==> src/rtl/spi_slave_regs_pkg.sv <==
// spi_slave_regs shared definitions.
// Frame geometry and FSM state encoding.
package spi_slave_regs_pkg;

  localparam int FRAME_BITS = 24;
  localparam int CMD_BITS   = 8;
  localparam int DATA_BITS  = 16;

  typedef enum logic [1:0] {
    ST_IDLE,
    ST_CMD,
    ST_DATA,
    ST_WAIT_END
  } state_e;

endpackage

==> src/rtl/spi_slave_regs_if.sv <==
// spi_slave_regs board SPI pins.
// Master drives sen/sclk/mosi, slave drives miso/miso_oe.
interface spi_slave_regs_if;

  logic sen;
  logic sclk;
  logic mosi;
  logic miso;
  logic miso_oe;

  modport master (
    output sen,
    output sclk,
    output mosi,
    input  miso,
    input  miso_oe
  );

  modport slave (
    input  sen,
    input  sclk,
    input  mosi,
    output miso,
    output miso_oe
  );

endinterface

==> src/rtl/spi_slave_regs_sync.sv <==
// spi_slave_sync: 2-flop synchronizer plus one delay
// stage for rise/fall detection of an async pin.
module spi_slave_sync #(
  parameter logic RST_VAL = 1'b0
) (
  input  logic clk,
  input  logic rst,
  input  logic i_d,
  output logic o_rise,
  output logic o_fall
);

  logic r_s1;
  logic r_s2;
  logic r_s3;

  // Metastability chain and edge-history stage.
  always_ff @(posedge clk or posedge rst) begin
    if (rst) begin
      r_s1 <= RST_VAL;
      r_s2 <= RST_VAL;
      r_s3 <= RST_VAL;
    end else begin
      r_s1 <= i_d;
      r_s2 <= r_s1;
      r_s3 <= r_s2;
    end
  end

  assign o_rise = r_s2 & ~r_s3;
  assign o_fall = ~r_s2 & r_s3;

endmodule

==> src/rtl/spi_slave_regs.sv <==
// spi_slave_regs: oversampled SPI responder serving
// a bank of 16-bit registers via 24-bit frames.
module spi_slave_regs
  import spi_slave_regs_pkg::*;
#(
  parameter int          NUM_REGS  = 16,
  parameter logic [15:0] RESET_VAL = 16'h0000
) (
  input  logic                     clk,
  input  logic                     rst,
  spi_slave_regs_if.slave          spi,
  output logic                     wr_stb,
  output logic [6:0]               wr_addr,
  output logic [15:0]              wr_data,
  output logic [16*NUM_REGS-1:0]   regs_flat,
  output logic                     busy,
  output logic                     frame_err
);

  logic        w_sclk_rise;
  logic        w_sclk_fall;
  logic        w_sen_rise;
  logic        w_sen_fall;
  logic        w_commit;
  logic        w_end;
  logic [15:0] w_shift_nx;
  logic [15:0] w_rd;

  logic        r_mosi_s1;
  logic        r_mosi_s2;
  state_e      r_state;
  logic [4:0]  r_cnt;
  logic [15:0] r_shift;
  logic        r_rw;
  logic [6:0]  r_addr;
  logic [15:0] r_tx;
  logic [4:0]  r_txcnt;
  logic        r_miso;
  logic        r_oe;
  logic        r_busy;
  logic        r_ferr;
  logic        r_wr_stb;
  logic [6:0]  r_wr_addr;
  logic [15:0] r_wr_data;
  logic [15:0] r_regs [NUM_REGS];

  // sclk idles low; sen syncs reset low so that a
  // frame already in flight at reset never looks
  // like a fresh sen fall.
  spi_slave_sync #(.RST_VAL(1'b0)) u_sclk_sync (
    .clk    (clk),
    .rst    (rst),
    .i_d    (spi.sclk),
    .o_rise (w_sclk_rise),
    .o_fall (w_sclk_fall)
  );

  spi_slave_sync #(.RST_VAL(1'b0)) u_sen_sync (
    .clk    (clk),
    .rst    (rst),
    .i_d    (spi.sen),
    .o_rise (w_sen_rise),
    .o_fall (w_sen_fall)
  );

  // mosi only needs the 2-flop synchronizer.
  always_ff @(posedge clk or posedge rst) begin
    if (rst) begin
      r_mosi_s1 <= 1'b0;
      r_mosi_s2 <= 1'b0;
    end else begin
      r_mosi_s1 <= spi.mosi;
      r_mosi_s2 <= r_mosi_s1;
    end
  end

  assign w_shift_nx = {r_shift[14:0], r_mosi_s2};
  assign w_end      = w_sen_rise && (r_state != ST_IDLE);
  assign w_commit   = w_end && !r_rw
                   && (r_cnt == 5'(FRAME_BITS));

  // Read mux; out-of-range addresses read as zero.
  always_comb begin
    w_rd = '0;
    for (int k = 0; k < NUM_REGS; k++) begin
      if (r_addr == 7'(k)) w_rd = r_regs[k];
    end
  end

  // Frame FSM with registered pin and strobe outputs.
  always_ff @(posedge clk or posedge rst) begin
    if (rst) begin
      r_state   <= ST_IDLE;
      r_cnt     <= '0;
      r_shift   <= '0;
      r_rw      <= 1'b0;
      r_addr    <= '0;
      r_tx      <= '0;
      r_txcnt   <= '0;
      r_miso    <= 1'b0;
      r_oe      <= 1'b0;
      r_busy    <= 1'b0;
      r_ferr    <= 1'b0;
      r_wr_stb  <= 1'b0;
      r_wr_addr <= '0;
      r_wr_data <= '0;
    end else begin
      r_wr_stb <= 1'b0;
      r_ferr   <= 1'b0;
      if (w_end) begin
        r_state <= ST_IDLE;
        r_busy  <= 1'b0;
        r_oe    <= 1'b0;
        r_miso  <= 1'b0;
        if (r_cnt == 5'(FRAME_BITS)) begin
          if (!r_rw) begin
            r_wr_stb  <= 1'b1;
            r_wr_addr <= r_addr;
            r_wr_data <= r_shift;
          end
        end else begin
          r_ferr <= 1'b1;
        end
      end else begin
        unique case (r_state)
          ST_IDLE: begin
            if (w_sen_fall) begin
              r_state <= ST_CMD;
              r_cnt   <= '0;
              r_shift <= '0;
              r_txcnt <= '0;
              r_busy  <= 1'b1;
            end
          end
          ST_CMD: begin
            if (w_sclk_rise) begin
              r_shift <= w_shift_nx;
              r_cnt   <= r_cnt + 5'd1;
              if (r_cnt == 5'(CMD_BITS - 1)) begin
                r_rw    <= w_shift_nx[7];
                r_addr  <= w_shift_nx[6:0];
                r_state <= ST_DATA;
              end
            end
          end
          ST_DATA: begin
            if (w_sclk_rise) begin
              r_shift <= w_shift_nx;
              r_cnt   <= r_cnt + 5'd1;
              if (r_cnt == 5'(FRAME_BITS - 1))
                r_state <= ST_WAIT_END;
            end
          end
          ST_WAIT_END: begin
            if (w_sclk_rise && r_cnt != 5'd31)
              r_cnt <= r_cnt + 5'd1;
          end
          default: r_state <= ST_IDLE;
        endcase
        if (w_sclk_fall && r_rw
            && (r_state == ST_DATA
             || r_state == ST_WAIT_END)) begin
          if (r_txcnt == 5'd0) begin
            r_oe    <= 1'b1;
            r_miso  <= w_rd[15];
            r_tx    <= {w_rd[14:0], 1'b0};
            r_txcnt <= 5'd1;
          end else if (r_txcnt < 5'(DATA_BITS)) begin
            r_miso  <= r_tx[15];
            r_tx    <= {r_tx[14:0], 1'b0};
            r_txcnt <= r_txcnt + 5'd1;
          end else begin
            r_oe   <= 1'b0;
            r_miso <= 1'b0;
          end
        end
      end
    end
  end

  // Register bank; writes land with wr_stb.
  always_ff @(posedge clk or posedge rst) begin
    if (rst) begin
      for (int k = 0; k < NUM_REGS; k++)
        r_regs[k] <= RESET_VAL;
    end else if (w_commit) begin
      for (int k = 0; k < NUM_REGS; k++) begin
        if (r_addr == 7'(k)) r_regs[k] <= r_shift;
      end
    end
  end

  for (genvar g = 0; g < NUM_REGS; g++) begin : g_flat
    assign regs_flat[16*g +: 16] = r_regs[g];
  end

  assign spi.miso    = r_miso;
  assign spi.miso_oe = r_oe;
  assign wr_stb      = r_wr_stb;
  assign wr_addr     = r_wr_addr;
  assign wr_data     = r_wr_data;
  assign busy        = r_busy;
  assign frame_err   = r_ferr;

endmodule
==> src/flat_wrapper.sv <==
// flat-port wrapper written by rule: the top's interface ports become plain ports
module spi_slave_regs_flat import spi_slave_regs_pkg::*;
#(
  parameter int          NUM_REGS  = 16,
  parameter logic [15:0] RESET_VAL = 16'h0000
)
  (clk, rst, wr_stb, wr_addr, wr_data, regs_flat, busy, frame_err, spi_sen, spi_sclk, spi_mosi, spi_miso, spi_miso_oe);
  spi_slave_regs_if spi_i ();
  input  logic clk;
  input  logic rst;
  output logic wr_stb;
  output logic [6:0] wr_addr;
  output logic [15:0] wr_data;
  output logic [16*NUM_REGS-1:0] regs_flat;
  output logic busy;
  output logic frame_err;
  input wire logic [$bits(spi_i.sen)-1:0] spi_sen;
  input wire logic [$bits(spi_i.sclk)-1:0] spi_sclk;
  input wire logic [$bits(spi_i.mosi)-1:0] spi_mosi;
  output wire logic [$bits(spi_i.miso)-1:0] spi_miso;
  output wire logic [$bits(spi_i.miso_oe)-1:0] spi_miso_oe;
  assign spi_i.sen = spi_sen;
  assign spi_i.sclk = spi_sclk;
  assign spi_i.mosi = spi_mosi;
  assign spi_miso = spi_i.miso;
  assign spi_miso_oe = spi_i.miso_oe;
  spi_slave_regs #(.NUM_REGS(NUM_REGS), .RESET_VAL(RESET_VAL)) u_core (.clk(clk), .rst(rst), .spi(spi_i), .wr_stb(wr_stb), .wr_addr(wr_addr), .wr_data(wr_data), .regs_flat(regs_flat), .busy(busy), .frame_err(frame_err));
endmodule
==> config.mk <==
export PLATFORM = asap7
export DESIGN_NAME = spi_slave_regs_flat
export DESIGN_NICKNAME = d
export VERILOG_FILES = /design/src/rtl/spi_slave_regs_pkg.sv /design/src/rtl/spi_slave_regs_if.sv /design/src/rtl/spi_slave_regs_sync.sv /design/src/rtl/spi_slave_regs.sv /design/src/flat_wrapper.sv
export SDC_FILE = /design/constraint.sdc
export NUM_CORES = 1
export LEC_CHECK = 0
export BUFFER_PORTS_ARGS = -buffer_cell BUFx2_ASAP7_75t_R
export CORE_AREA = 1 1 28.6 28.8
export CORNER = BC
export CTS_CLUSTER_DIAMETER = 50
export CTS_CLUSTER_SIZE = 24
export DETAILED_ROUTE_END_ITERATION = 12
export DIE_AREA = 0 0 29.6 29.8
export GPL_ROUTABILITY_DRIVEN = 0
export SETUP_SLACK_MARGIN = 15.0
export SLEW_MARGIN = 25
export SYNTH_ARGS = -nofsm -noshare
export SYNTH_HDL_FRONTEND = slang
export SYNTH_HIERARCHICAL = 1
export SYNTH_MINIMUM_KEEP_SIZE = 0
export SYNTH_SLANG_ARGS = --single-unit
==> constraint.sdc <==
# times in ps, capacitances in fF
create_clock -name clk -period 640 [get_ports clk]
set_input_delay 32 -clock clk [delete_from_list [all_inputs] [get_ports clk]]
set_output_delay 32 -clock clk [all_outputs]
set_load 0.5 [all_outputs]
==> flow_metrics.py, run 1 <==
metrics = {
    "worst_setup_path": {
        "crit_buf_inv": 2,
        "r2r_slack_ps": 188,
        "path_cells": "INVx2 > OR4x1 > OR4x2 > INVx3 > AND4x1 > OA21x2",
        "worstSetupPathType": "register to register",
        "critPathMaxStageDelay_ps": 113,
        "crit_fanout": 66,
        "end_kind": "register",
        "cp-start-kind": "register",
        "cp_data_required_time_ps": 695,
        "cp_slowest_cell": "AND4x1",
        "crit_family": "simple AND/OR/NAND/NOR gates",
        "cp.arrival_ps": 507,
    },
    "routing": {
        "vias_per_cell": 7.89,
        "avgRoutedWirePerCell_um": 3.22,
        "routed_wirelength_mm": 8.42,
        "dr.pass1.iters": 6,
        "route.detailed.drc": 0,
        "drt-m2-wl_mm": 3.14,
        "drtAntennaViolNets": 0,
        "drt_iter0_markers": 613,
        "m3_length_mm": 3.98,
        "vias": 20664,
        "m4WireLength_mm": 1.11,
    },
    "place": {
        "portBuffers": 288,
        "dpl.hpwl_mm": 6.03,
        "placed_cells": 2579,
    },
    "global_routing": {
        "grt_use_total": 0.111,
        "grt_pass1_wl_mm": 11.8,
        "overflow": 0,
        "grt_max_degree": 117,
        "grt_pass1_vias": 17380,
    },
    "floorplan": {
        "core_um2": 758,
        "dieHeight_um": 29.8,
        "start_util": 0.349,
        "ios": 289,
        "die_w_um": 29.6,
        "die_area_um2": 882,
        "rows": 102,
    },
    "timing": {
        "drv_slew": 0,
        "setup_tns_ps": 0,
        "rsz0062_at_grt": "false",
        "slew_headroom": 0.208,
        "finalCritPeriodShare": 0.706,
        "period_needed_ps": 452,
        "max_freq_ghz": 2.21,
        "finalHoldViolCount": 0,
        "worstMarginPinSlew_ps": 253,
        "finClkSkew_ps": 8.84,
        "setup_viol": 0,
    },
    "power_and_ir_drop": {
        "p_comb_frac": 0.097,
        "clockPowerShare": 0.470,
        "p_leak_nw": 162,
        "p_sw_w": 0.000397,
        "p_sw_frac": 0.351,
        "p_per_area_nw_per_um2": 3740,
        "irDropWorstVdd_mv": 2.13,
        "sequentialPowerShare": 0.432,
        "p_int_w": 0.000733,
    },
    "run_status": {
        "outcome": "finished, final reports clean",
    },
    "layout": {
        "drive_above_1_share": 0.281,
        "nNetsFinal": 2367,
        "fin_cells": 2618,
        "area_growth_syn_to_layout_pct": 14.2,
        "diodes": 0,
    },
    "synthesis": {
        "synth_cells": 1842,
        "avgSynthCellArea_um2": 0.144,
        "yosysWarnings": 35,
        "mappedNetlistArea_um2": 264,
        "seq_area_frac_synth": 0.492,
        "ys_types": 45,
        "ys_seq_elements": 343,
    },
    "hold_path": {
        "hold_path.class": "input pin to register",
    },
    "job": {
        "maxCapViolCount": 0,
    },
    "clock_network": {
        "cts_sinks": 343,
        "ctsHtreeMaxLevel": 1,
        "cts_tree": "built",
        "clk_path_buf_depth": 3,
        "numCtsBuffers": 18,
        "postCtsSetupBuffers": 0,
        "clkSlewWorstSetupHoldPaths_ps": 17,
        "ctsRootBufferMaster": "BUFx8",
        "clk_latency_ps": 73,
    },
}
## cell families (layout without fill, tap and decap cells)
| family | count (synthesis) | count (layout) | synth area share |
|---|---|---|---|
| compound gates | 557 | 557 | 0.239 |
| buf+inv | 472 | 652 | 0.107 |
| simple gates | 466 | 466 | 0.161 |
| flops | 343 | 343 | 0.492 |
| other cells | 3 | 343 | 0.000496 |
| xor+xnor | 1 | 1 | 0.000607 |
## cell usage after synthesis
master       count  area, µm²
AO22x2           1      0.146
AO22x1           2      0.262
OR3x1           26       2.27
AOI21x1        100       11.7
BUFx3           30       2.62
AND4x1          15       1.53
AO32x1           7      0.816
AOI211x1         1      0.175
OA21x2         209       21.3
NOR2x1          21       1.84
OR4x1            5      0.510
BUFx12f          1      0.262
AOI221x1         1      0.204
AO221x1         50       7.29
NOR3x1           1      0.160
OA222x2         11       1.92
INVx3            1     0.0729
OA22x2           6      0.875
NAND2x1        236       20.6
OAI22x1         32       4.67
AND3x4           5       1.02
INVx4            2      0.175
AND5x1           2      0.233
AND2x4           9       1.31
AND4x2           2      0.233
INVx2            4      0.233
AND5x2           1      0.292
AND3x1          97       8.49
NAND2x2          1      0.146
OR4x2            1      0.117
AO222x2         13       2.27
DFFASRHQNx1    343        130
XOR2x2           1      0.160
OAI21x1          4      0.467
OA211x2         16       1.87
INVx1          310       13.6
AOI22x1          3      0.437
AND2x2          34       2.97
BUFx6f          27       3.94
AO21x1         101       8.84
BUFx4f           6      0.700
INVx5            1      0.102
TIEHIx1          3      0.131
OR2x2           10      0.875
BUFx2           90       6.56
## layout make-up
class | count | area [µm²]
clock buffer | 18 | 5.34
clock inverter | 2 | 0.598
fill | 3771 | 457
inverter | 318 | 14.2
multi-input combinational | 1024 | 106
sequential | 343 | 130
tap | 256 | 7.46
tie | 343 | 15.0
timing repair buffer | 314 | 23.3
## per-layer routing
metal,part of all wire,GRT usage
M7,0,0
M4,0.13,0.0352
M3,0.47,0.218
M6,0,0
M2,0.37,0.275
M5,0.022,0.0143
## worst min-delay path, cell delays in order
cell and delay (ps):
BUFx2 10, BUFx2 12, BUFx2 12, BUFx2 12
BUFx2 12
## cells in the final DEF, fill, tap and decap left out, drive strengths merged, types with 6 or more instances in the layout
master     count
DFFASRHQN    343
TIEHI        343
BUF          332
INV          319
NAND2        237
OA21         209
AND3         102
AO21         101
AOI21        100
AO221         50
AND2          43
OAI22         32
OR3           26
NOR2          21
AND4          17
OA211         16
AO222         13
OA222         11
OR2           10
AO32           7
OA22           6
OR4            6
## metrics by stage
stage / util / cell area (µm²) / power [W] / worst slack (ps) / hold slack [ps]
CTS: 0.398 / 302 / 0.00113 / 215 / 0.437
detailed placement: 0.388 / 294 / 0.000607 / 224 / 32.0
global route: 0.398 / 302 / 0.00116 / 188 / 1.62
floorplan: - / 279 / 0.000598 / 289 / 22.0
global placement: 0.388 / 294 / 0.000605 / 232 / 31.5
finish: 0.398 / 302 / 0.00113 / 188 / 5.19
## what timing repair did
item                                   4_1_cts  5_1_grt
endpoints found under the hold margin       91        0
gates resized for setup                      0        0
hold buffers                                17        0
## power by group through the flow
stage                     Clock [W]  Sequential [W]  Combinational [W]
final                      0.000531        0.000489           0.000110
after floorplan                   0        0.000477           0.000121
after global routing       0.000554        0.000490           0.000115
after detailed placement          0        0.000502           0.000106
after CTS                  0.000534        0.000490           0.000108
after global placement            0        0.000501           0.000104
## worst paths after layout
| check | start | cells after the start | endpoint |
|---|---|---|---|
| setup / recovery | u_core/r_cnt[0] | 6 | u_core/regs_flat[36] |
| min in group asynchronous | rst | 6 | u_core/u_sen_sync/r_s1 |
| max in group asynchronous | rst | 7 | u_core/regs_flat[196] |
| hold reg to reg | u_core/r_mosi_s1 | 1 | u_core/r_mosi_s2 |
| hold / removal | spi_sclk | 5 | u_core/u_sclk_sync/r_s1 |
| setup reg to reg | u_core/r_cnt[0] | 6 | u_core/regs_flat[36] |
## registers in the layout, indices dropped and copies added, names as in the netlist, 2 cells and up
signal            count
u_core/r_cnt          5
u_core/wr_addr        7
u_core/wr_data       16
u_core/r_state        2
u_core/r_addr         7
u_core/r_txcnt        5
u_core/regs_flat    256
u_core/r_shift       16
u_core/r_tx          15
(Power assumes the default switching activity.)
==> inputs of run 2 (changes only) <==
--- a/config.mk
+++ b/config.mk
@@ -5,6 +5,7 @@
 export SDC_FILE = /design/constraint.sdc
 export NUM_CORES = 1
 export LEC_CHECK = 0
+export ABC_AREA = 1
 export BUFFER_PORTS_ARGS = -buffer_cell BUFx2_ASAP7_75t_R
 export CORE_AREA = 1 1 28.6 28.8
 export CORNER = BC
==> constraint.sdc (replaced) <==
# times in ps, capacitances in fF
create_clock -name clk -period 455 [get_ports clk]
set_input_delay 22.75 -clock clk [delete_from_list [all_inputs] [get_ports clk]]
set_output_delay 22.75 -clock clk [all_outputs]
set_load 0.5 [all_outputs]
==> run 2 against run 1 <==
Final cell count rose by 4.5%. Combinational power up 130%. Non-clock buffer count up 3. Worst setup slack worse by 65 ps. Wire length shrank 7.0%. First-iteration DRC count decreased by 14%. Core utilization rose by 0.44 points. Critical path type unchanged. Critical endpoint is now u_core/regs_flat[177].
==> flow_metrics.py, run 2 <==
metrics = {
    "worst_setup_path": {
        "crit_family": "simple AND/OR/NAND/NOR gates",
        "cp_slowest_cell": "NOR2x1",
        "rr_startpoint": "u_core/r_addr[6]",
        "r2r_slack_ps": 124,
        "path_cells": "NAND2x2 > NOR2x2 > AND3x4 > NAND2x1 > NOR2x1 > BUFx3 > NOR2x1 > AO21x1",
        "critPathMaxStageDelay_ps": 63,
        "end_kind": "register",
        "cpMostUsedCell": "NOR2x1",
        "cp_data_required_time_ps": 507,
        "rr_endpoint": "u_core/regs_flat[177]",
        "cp-start-kind": "register",
        "crit_buf_inv": 1,
        "crit_fanout": 20,
        "reg2regPathDepth": 8,
        "cp.arrival_ps": 384,
        "worstSetupPathType": "register to register",
    },
    "timing": {
        "rsz0062_at_grt": "false",
        "finClkSkew_ps": 7.42,
        "worstMarginPinSlew_ps": 200,
        "drv_slew": 0,
        "setup_ws_ps": 124,
        "slew_headroom": 0.374,
        "period_needed_ps": 331,
        "max_freq_ghz": 3.02,
        "finalCritPeriodShare": 0.729,
        "finalHoldViolCount": 0,
        "setup_tns_ps": 0,
        "setup_viol": 0,
    },
    "hold_path": {
        "hold_path.class": "input pin to register",
        "holdPathStages": 6,
        "min_from": "spi_mosi",
        "whs_endpoint": "u_core/r_mosi_s1",
    },
    "routing": {
        "vias_per_cell": 7.20,
        "routed_wirelength_mm": 7.83,
        "route.detailed.drc": 0,
        "vias": 19717,
        "drt_iter0_markers": 525,
        "drtAntennaViolNets": 0,
        "dr.pass1.iters": 4,
        "avgRoutedWirePerCell_um": 2.86,
    },
    "layout": {
        "regArea_um2": 130,
        "n_fill_cell": 3911,
        "final_common_cell": "NOR2x1",
        "largest_reg_flops": 256,
        "area_growth_syn_to_layout_pct": 16.1,
        "diodes": 0,
        "drive_above_1_share": 0.190,
        "fin_area_um2": 305,
        "mostFrequentLayoutCells": "378 x NOR2x1, 362 x AO21x1, 343 x DFFASRHQNx1, 343 x TIEHIx1, 341 x INVx1",
        "nNetsFinal": 2486,
        "postLayoutCoreUtil": 0.402,
        "multi_input_area_um2": 108,
    },
    "synthesis": {
        "ys_types": 38,
        "mappedNetlistArea_um2": 263,
        "synth_area_leaders": "DFFASRHQNx1 49%, NOR2x1 13%, AO21x1 12%",
        "seq_area_frac_synth": 0.495,
        "yosysTopAreaCellShare": 0.495,
        "yosysWarnings": 35,
        "synth_common_cells": "378 x NOR2x1, 362 x AO21x1, 343 x DFFASRHQNx1, 342 x INVx1, 68 x BUFx2",
        "synth_ff_type": "DFFASRHQNx1",
        "async_reset_ff_frac": 1.00,
        "ys_seq_elements": 343,
        "synth_cells": 1913,
        "yosysTopAreaCell": "DFFASRHQNx1",
        "avgSynthCellArea_um2": 0.137,
        "synth_most_common_cell": "NOR2x1",
    },
    "global_routing": {
        "grt_pass1_vias": 16996,
        "overflow": 0,
        "grt_use_total": 0.103,
        "grt_max_degree": 111,
        "grt_pass1_wl_mm": 11.1,
    },
    "floorplan": {
        "ios": 289,
        "dieHeight_um": 29.8,
        "rows": 102,
        "die_w_um": 29.6,
        "start_util": 0.347,
        "core_um2": 758,
        "die_area_um2": 882,
    },
    "power_and_ir_drop": {
        "p_leak_nw": 153,
        "p_per_area_nw_per_um2": 5520,
        "irDropWorstVdd_mv": 2.52,
        "power.total_w": 0.00168,
    },
    "clock_network": {
        "clk_path_buf_depth": 3,
        "postCtsSetupBuffers": 0,
        "ctsHtreeMaxLevel": 1,
        "numCtsBuffers": 18,
        "hold_buffers": 20,
        "ctsRootBufferMaster": "BUFx8",
        "cts_sinks": 343,
        "clk_latency_ps": 70,
        "clkSlewWorstSetupHoldPaths_ps": 14,
        "cts_resized": 0,
        "cts_tree": "built",
    },
    "place": {
        "portBuffers": 288,
        "placedInstanceArea_um2": 298,
        "dpl.hpwl_mm": 5.73,
        "place_ws_ps": 135,
    },
    "run_status": {
        "outcome": "finished, final reports clean",
    },
    "job": {
        "maxCapViolCount": 0,
    },
}
[run 2: changes by cell type in the layout (fill, tap and decap cells not counted), moves of 35 or more]
cell	change
AND3x1	-84
AO21x1	+261
AO221x1	-41
AOI21x1	-61
NAND2x1	-175
NAND3x1	+35
NOR2x1	+357
OA21x2	-160
[run 2: metal layers]
layer  vias up  GRT usage  wire length, µm
M1        6763          -                -
M2       11307      0.259             2990
M3        1449      0.205             3740
M4         198     0.0269              916
M5           0     0.0163              182
M6           0          0                0
M7           -          0                0
[run 2: worst reg2reg max path: stages (launching register included)]
cell and delay, ps:
DFFASRHQNx1 55, NAND2x2 18, NOR2x2 25, AND3x4 31, NAND2x1 46, NOR2x1 64
BUFx3 48, NOR2x1 16, AO21x1 13
[run 2: cell families (layout without fill, tap and decap cells)]
kind of cell	count (synthesis)	in the layout	share of synthesized area
DFF	343	343	0.495
other	3	343	0.000499
and+or+nand+nor	581	581	0.215
AOI/OAI and AO/OA	526	526	0.194
buffers and inverters	460	688	0.0960
[run 2: cell type report]
| type | count | share of cell area |
|---|---|---|
| Sequential cell | 343 | 0.426 |
| Clock inverter | 1 | 0.000716 |
| Clock buffer | 19 | 0.0185 |
| Tap cell | 256 | 0.0245 |
| Timing Repair Buffer | 317 | 0.0775 |
| Inverter | 351 | 0.0514 |
| Tie cell | 343 | 0.0491 |
| Multi-Input combinational cell | 1107 | 0.352 |
[run 2: worst max-delay path by stage]
stage / start / end / slack, ps / cells after the start
after detailed placement: u_core/r_addr[6] / u_core/regs_flat[177] / 135 / 8
after global placement: u_core/r_addr[6] / u_core/regs_flat[178] / 139 / 8
after global routing: u_core/r_addr[6] / u_core/regs_flat[177] / 113 / 8
final: u_core/r_addr[6] / u_core/regs_flat[177] / 124 / 8
after floorplan: rst / u_core/busy / 113 / 1
after CTS: u_core/r_addr[6] / u_core/regs_flat[177] / 130 / 8
[run 2: report_power, final]
part	switching, W	internal, W	total (W)
combinational	0.000186	0.0000625	0.000249
sequential	0.0000293	0.000659	0.000688
clock	0.000391	0.000357	0.000747
total	0.000606	0.00108	0.00168
[run 2: through the flow]
| stage | hold WS [ps] | std cells |
|---|---|---|
| finish | 12.3 | 2737 |
| global route | 8.86 | 2737 |
| CTS | 7.02 | 2736 |
| detailed placement | 24.0 | 2696 |
| global placement | 23.9 | 2696 |
| floorplan | 12.8 | 2253 |
==> inputs of run 3 (changes only) <==
==> constraint.sdc (replaced) <==
# times in ps, capacitances in fF
create_clock -name clk -period 330 [get_ports clk]
set_input_delay 16.5 -clock clk [delete_from_list [all_inputs] [get_ports clk]]
set_output_delay 16.5 -clock clk [all_outputs]
set_load 0.5 [all_outputs]
==> run 3 against run 2 <==
Non-clock buffer count is 17 higher. Clock skew is 1.2 ps higher. Maximum frequency is 9.6% higher. Via count is 1.2% higher. Largest cell class unchanged. Sequential share of layout area is 0.25 points lower. Count of clock-buffer cells in the layout stayed put. Clock power is 39% higher. Wire length is 3.4% higher.
==> flow_metrics.py, run 3 (same netlist as run 2, synthesis figures left out) <==
metrics = {
    "run_status": {
        "outcome": "finished, final reports clean",
    },
    "worst_setup_path": {
        "cp_data_required_time_ps": 389,
        "cp-start-kind": "register",
        "worstSetupPathType": "register to register",
        "crit_fanout": 17,
        "cp.arrival_ps": 362,
        "end_kind": "register",
    },
    "job": {
        "maxCapViolCount": 0,
    },
    "clock_network": {
        "ctsHtreeMaxLevel": 1,
        "clk_path_buf_depth": 3,
        "cts_tree": "built",
        "clk_latency_ps": 70,
        "cts_sinks": 343,
        "ctsRootBufferMaster": "BUFx8",
        "cts_resized": 0,
        "clkSlewWorstSetupHoldPaths_ps": 22,
        "numCtsBuffers": 18,
    },
    "global_routing": {
        "grt_pass1_vias": 17094,
        "grt_max_degree": 103,
        "grt_pass1_wl_mm": 11.4,
        "grt_use_total": 0.107,
        "overflow": 0,
    },
    "layout": {
        "mostFrequentLayoutCells": "378 x NOR2x1, 362 x AO21x1, 343 x DFFASRHQNx1, 343 x TIEHIx1, 341 x INVx1",
        "nNetsFinal": 2503,
        "drive_above_1_share": 0.195,
        "postLayoutCoreUtil": 0.405,
        "fin_area_um2": 307,
        "final_common_cell": "NOR2x1",
        "diodes": 0,
        "largest_reg_flops": 256,
        "area_growth_syn_to_layout_pct": 16.8,
    },
    "floorplan": {
        "die_area_um2": 882,
        "rows": 102,
        "core_um2": 758,
        "ios": 289,
        "start_util": 0.347,
        "die_w_um": 29.6,
        "dieHeight_um": 29.8,
    },
    "routing": {
        "vias_per_cell": 7.24,
        "m4WireLength_um": 927,
        "drt_iter0_markers": 531,
        "routed_wirelength_mm": 8.09,
        "m3_length_mm": 4.00,
        "drt-m2-wl_mm": 2.93,
        "route.detailed.drc": 0,
        "avgRoutedWirePerCell_um": 2.94,
        "drtAntennaViolNets": 0,
        "vias": 19948,
        "dr.pass1.iters": 4,
    },
    "power_and_ir_drop": {
        "p_int_w": 0.00149,
        "p_sw_w": 0.000840,
        "p_comb_frac": 0.149,
        "p_leak_nw": 155,
        "clockPowerShare": 0.445,
        "sequentialPowerShare": 0.407,
        "p_per_area_nw_per_um2": 7590,
        "irDropWorstVdd_mv": 4.37,
        "p_sw_frac": 0.361,
    },
    "timing": {
        "setup_viol": 0,
        "worstMarginPinSlew_ps": 160,
        "slew_headroom": 0.499,
        "rsz0062_at_grt": "false",
        "max_freq_ghz": 3.31,
        "period_needed_ps": 303,
        "drv_slew": 0,
        "setup_ws_ps": 27.5,
        "finClkSkew_ps": 8.65,
        "finalHoldViolCount": 0,
        "setup_tns_ps": 0,
        "finalCritPeriodShare": 0.917,
    },
    "hold_path": {
        "hold_path.class": "input pin to register",
    },
    "place": {
        "place_ws_ps": 45.5,
        "placedInstanceArea_um2": 299,
        "dpl.hpwl_mm": 6.03,
        "portBuffers": 288,
    },
}
==> run 3: cell count changes in the layout (fill, tap and decap cells not counted) <==
cell	delta
BUFx3	+11
BUFx6f	+6
==> run 3: final timing paths <==
check                           depth (start not counted)                 endpoint                     from  slack [ps]
worst max-delay path                                   12           u_core/r_tx[3]         u_core/r_addr[2]          27
worst min-delay path                                    6         u_core/r_mosi_s1                 spi_mosi           4
worst max register to register                         12           u_core/r_tx[3]         u_core/r_addr[2]          27
worst min register to register                          1  u_core/u_sclk_sync/r_s2  u_core/u_sclk_sync/r_s1          28
max in group asynchronous                               8    u_core/regs_flat[129]                      rst         178
min in group asynchronous                               6   u_core/u_sen_sync/r_s1                      rst           6
==> run 3: repair_timing <==
| item | CTS | global route |
|---|---|---|
| setup buffers | 0 | 0 |
| setup endpoints to repair | 0 | 0 |
| endpoints found under the hold margin | 100 | 0 |
| hold buffers | 20 | 0 |
==> run 3: power by group through the flow <==
stage                     clock (W)  combinational, W  sequential [W]
final                       0.00104          0.000346        0.000947
after global routing        0.00108          0.000365        0.000948
after CTS                   0.00104          0.000343        0.000949
after detailed placement          0          0.000338        0.000971
after global placement            0          0.000336        0.000971
after floorplan                   0          0.000296        0.000957
==> run 3: area by class of cell <==
class                      instances  area, µm²
clock buffer                      19       5.66
sequential                       343        130
inverter                         351       15.7
tie                              343       15.0
clock inverter                     1      0.219
tap                              256       7.46
fill                            3827        451
timing repair buffer             334       25.5
multi-input combinational       1107        108
==> run 3: worst max-delay path: stages, from the launching register on <==
cell and delay (ps):
DFFASRHQNx1 57, NAND2x2 35, NOR2x1 27, NAND2x2 38, NOR2x1 20, NOR2x1 15
NAND3x1 12, NOR3x1 13, AOI21x1 13, OAI21x1 15, NAND3x1 12, AOI21x1 13
OAI21x1 8
==> run 3: stage by stage <==
stage                     hold WS, ps  instances  power [W]
after detailed placement         17.7       2713    0.00131
after global routing             3.04       2754    0.00239
final                            3.55       2754    0.00233
after CTS                        1.69       2753    0.00233
after global placement           17.9       2713    0.00131
after floorplan                  6.53       2253    0.00125
==> run 3: metal layers <==
metal,part of all wire,track usage,vias to the layer above
M7,0,0,-
M6,0.00012,0,0
M5,0.028,0.0187,2
M4,0.11,0.0282,229
M3,0.49,0.221,1552
M2,0.36,0.257,11368
M1,-,-,6797
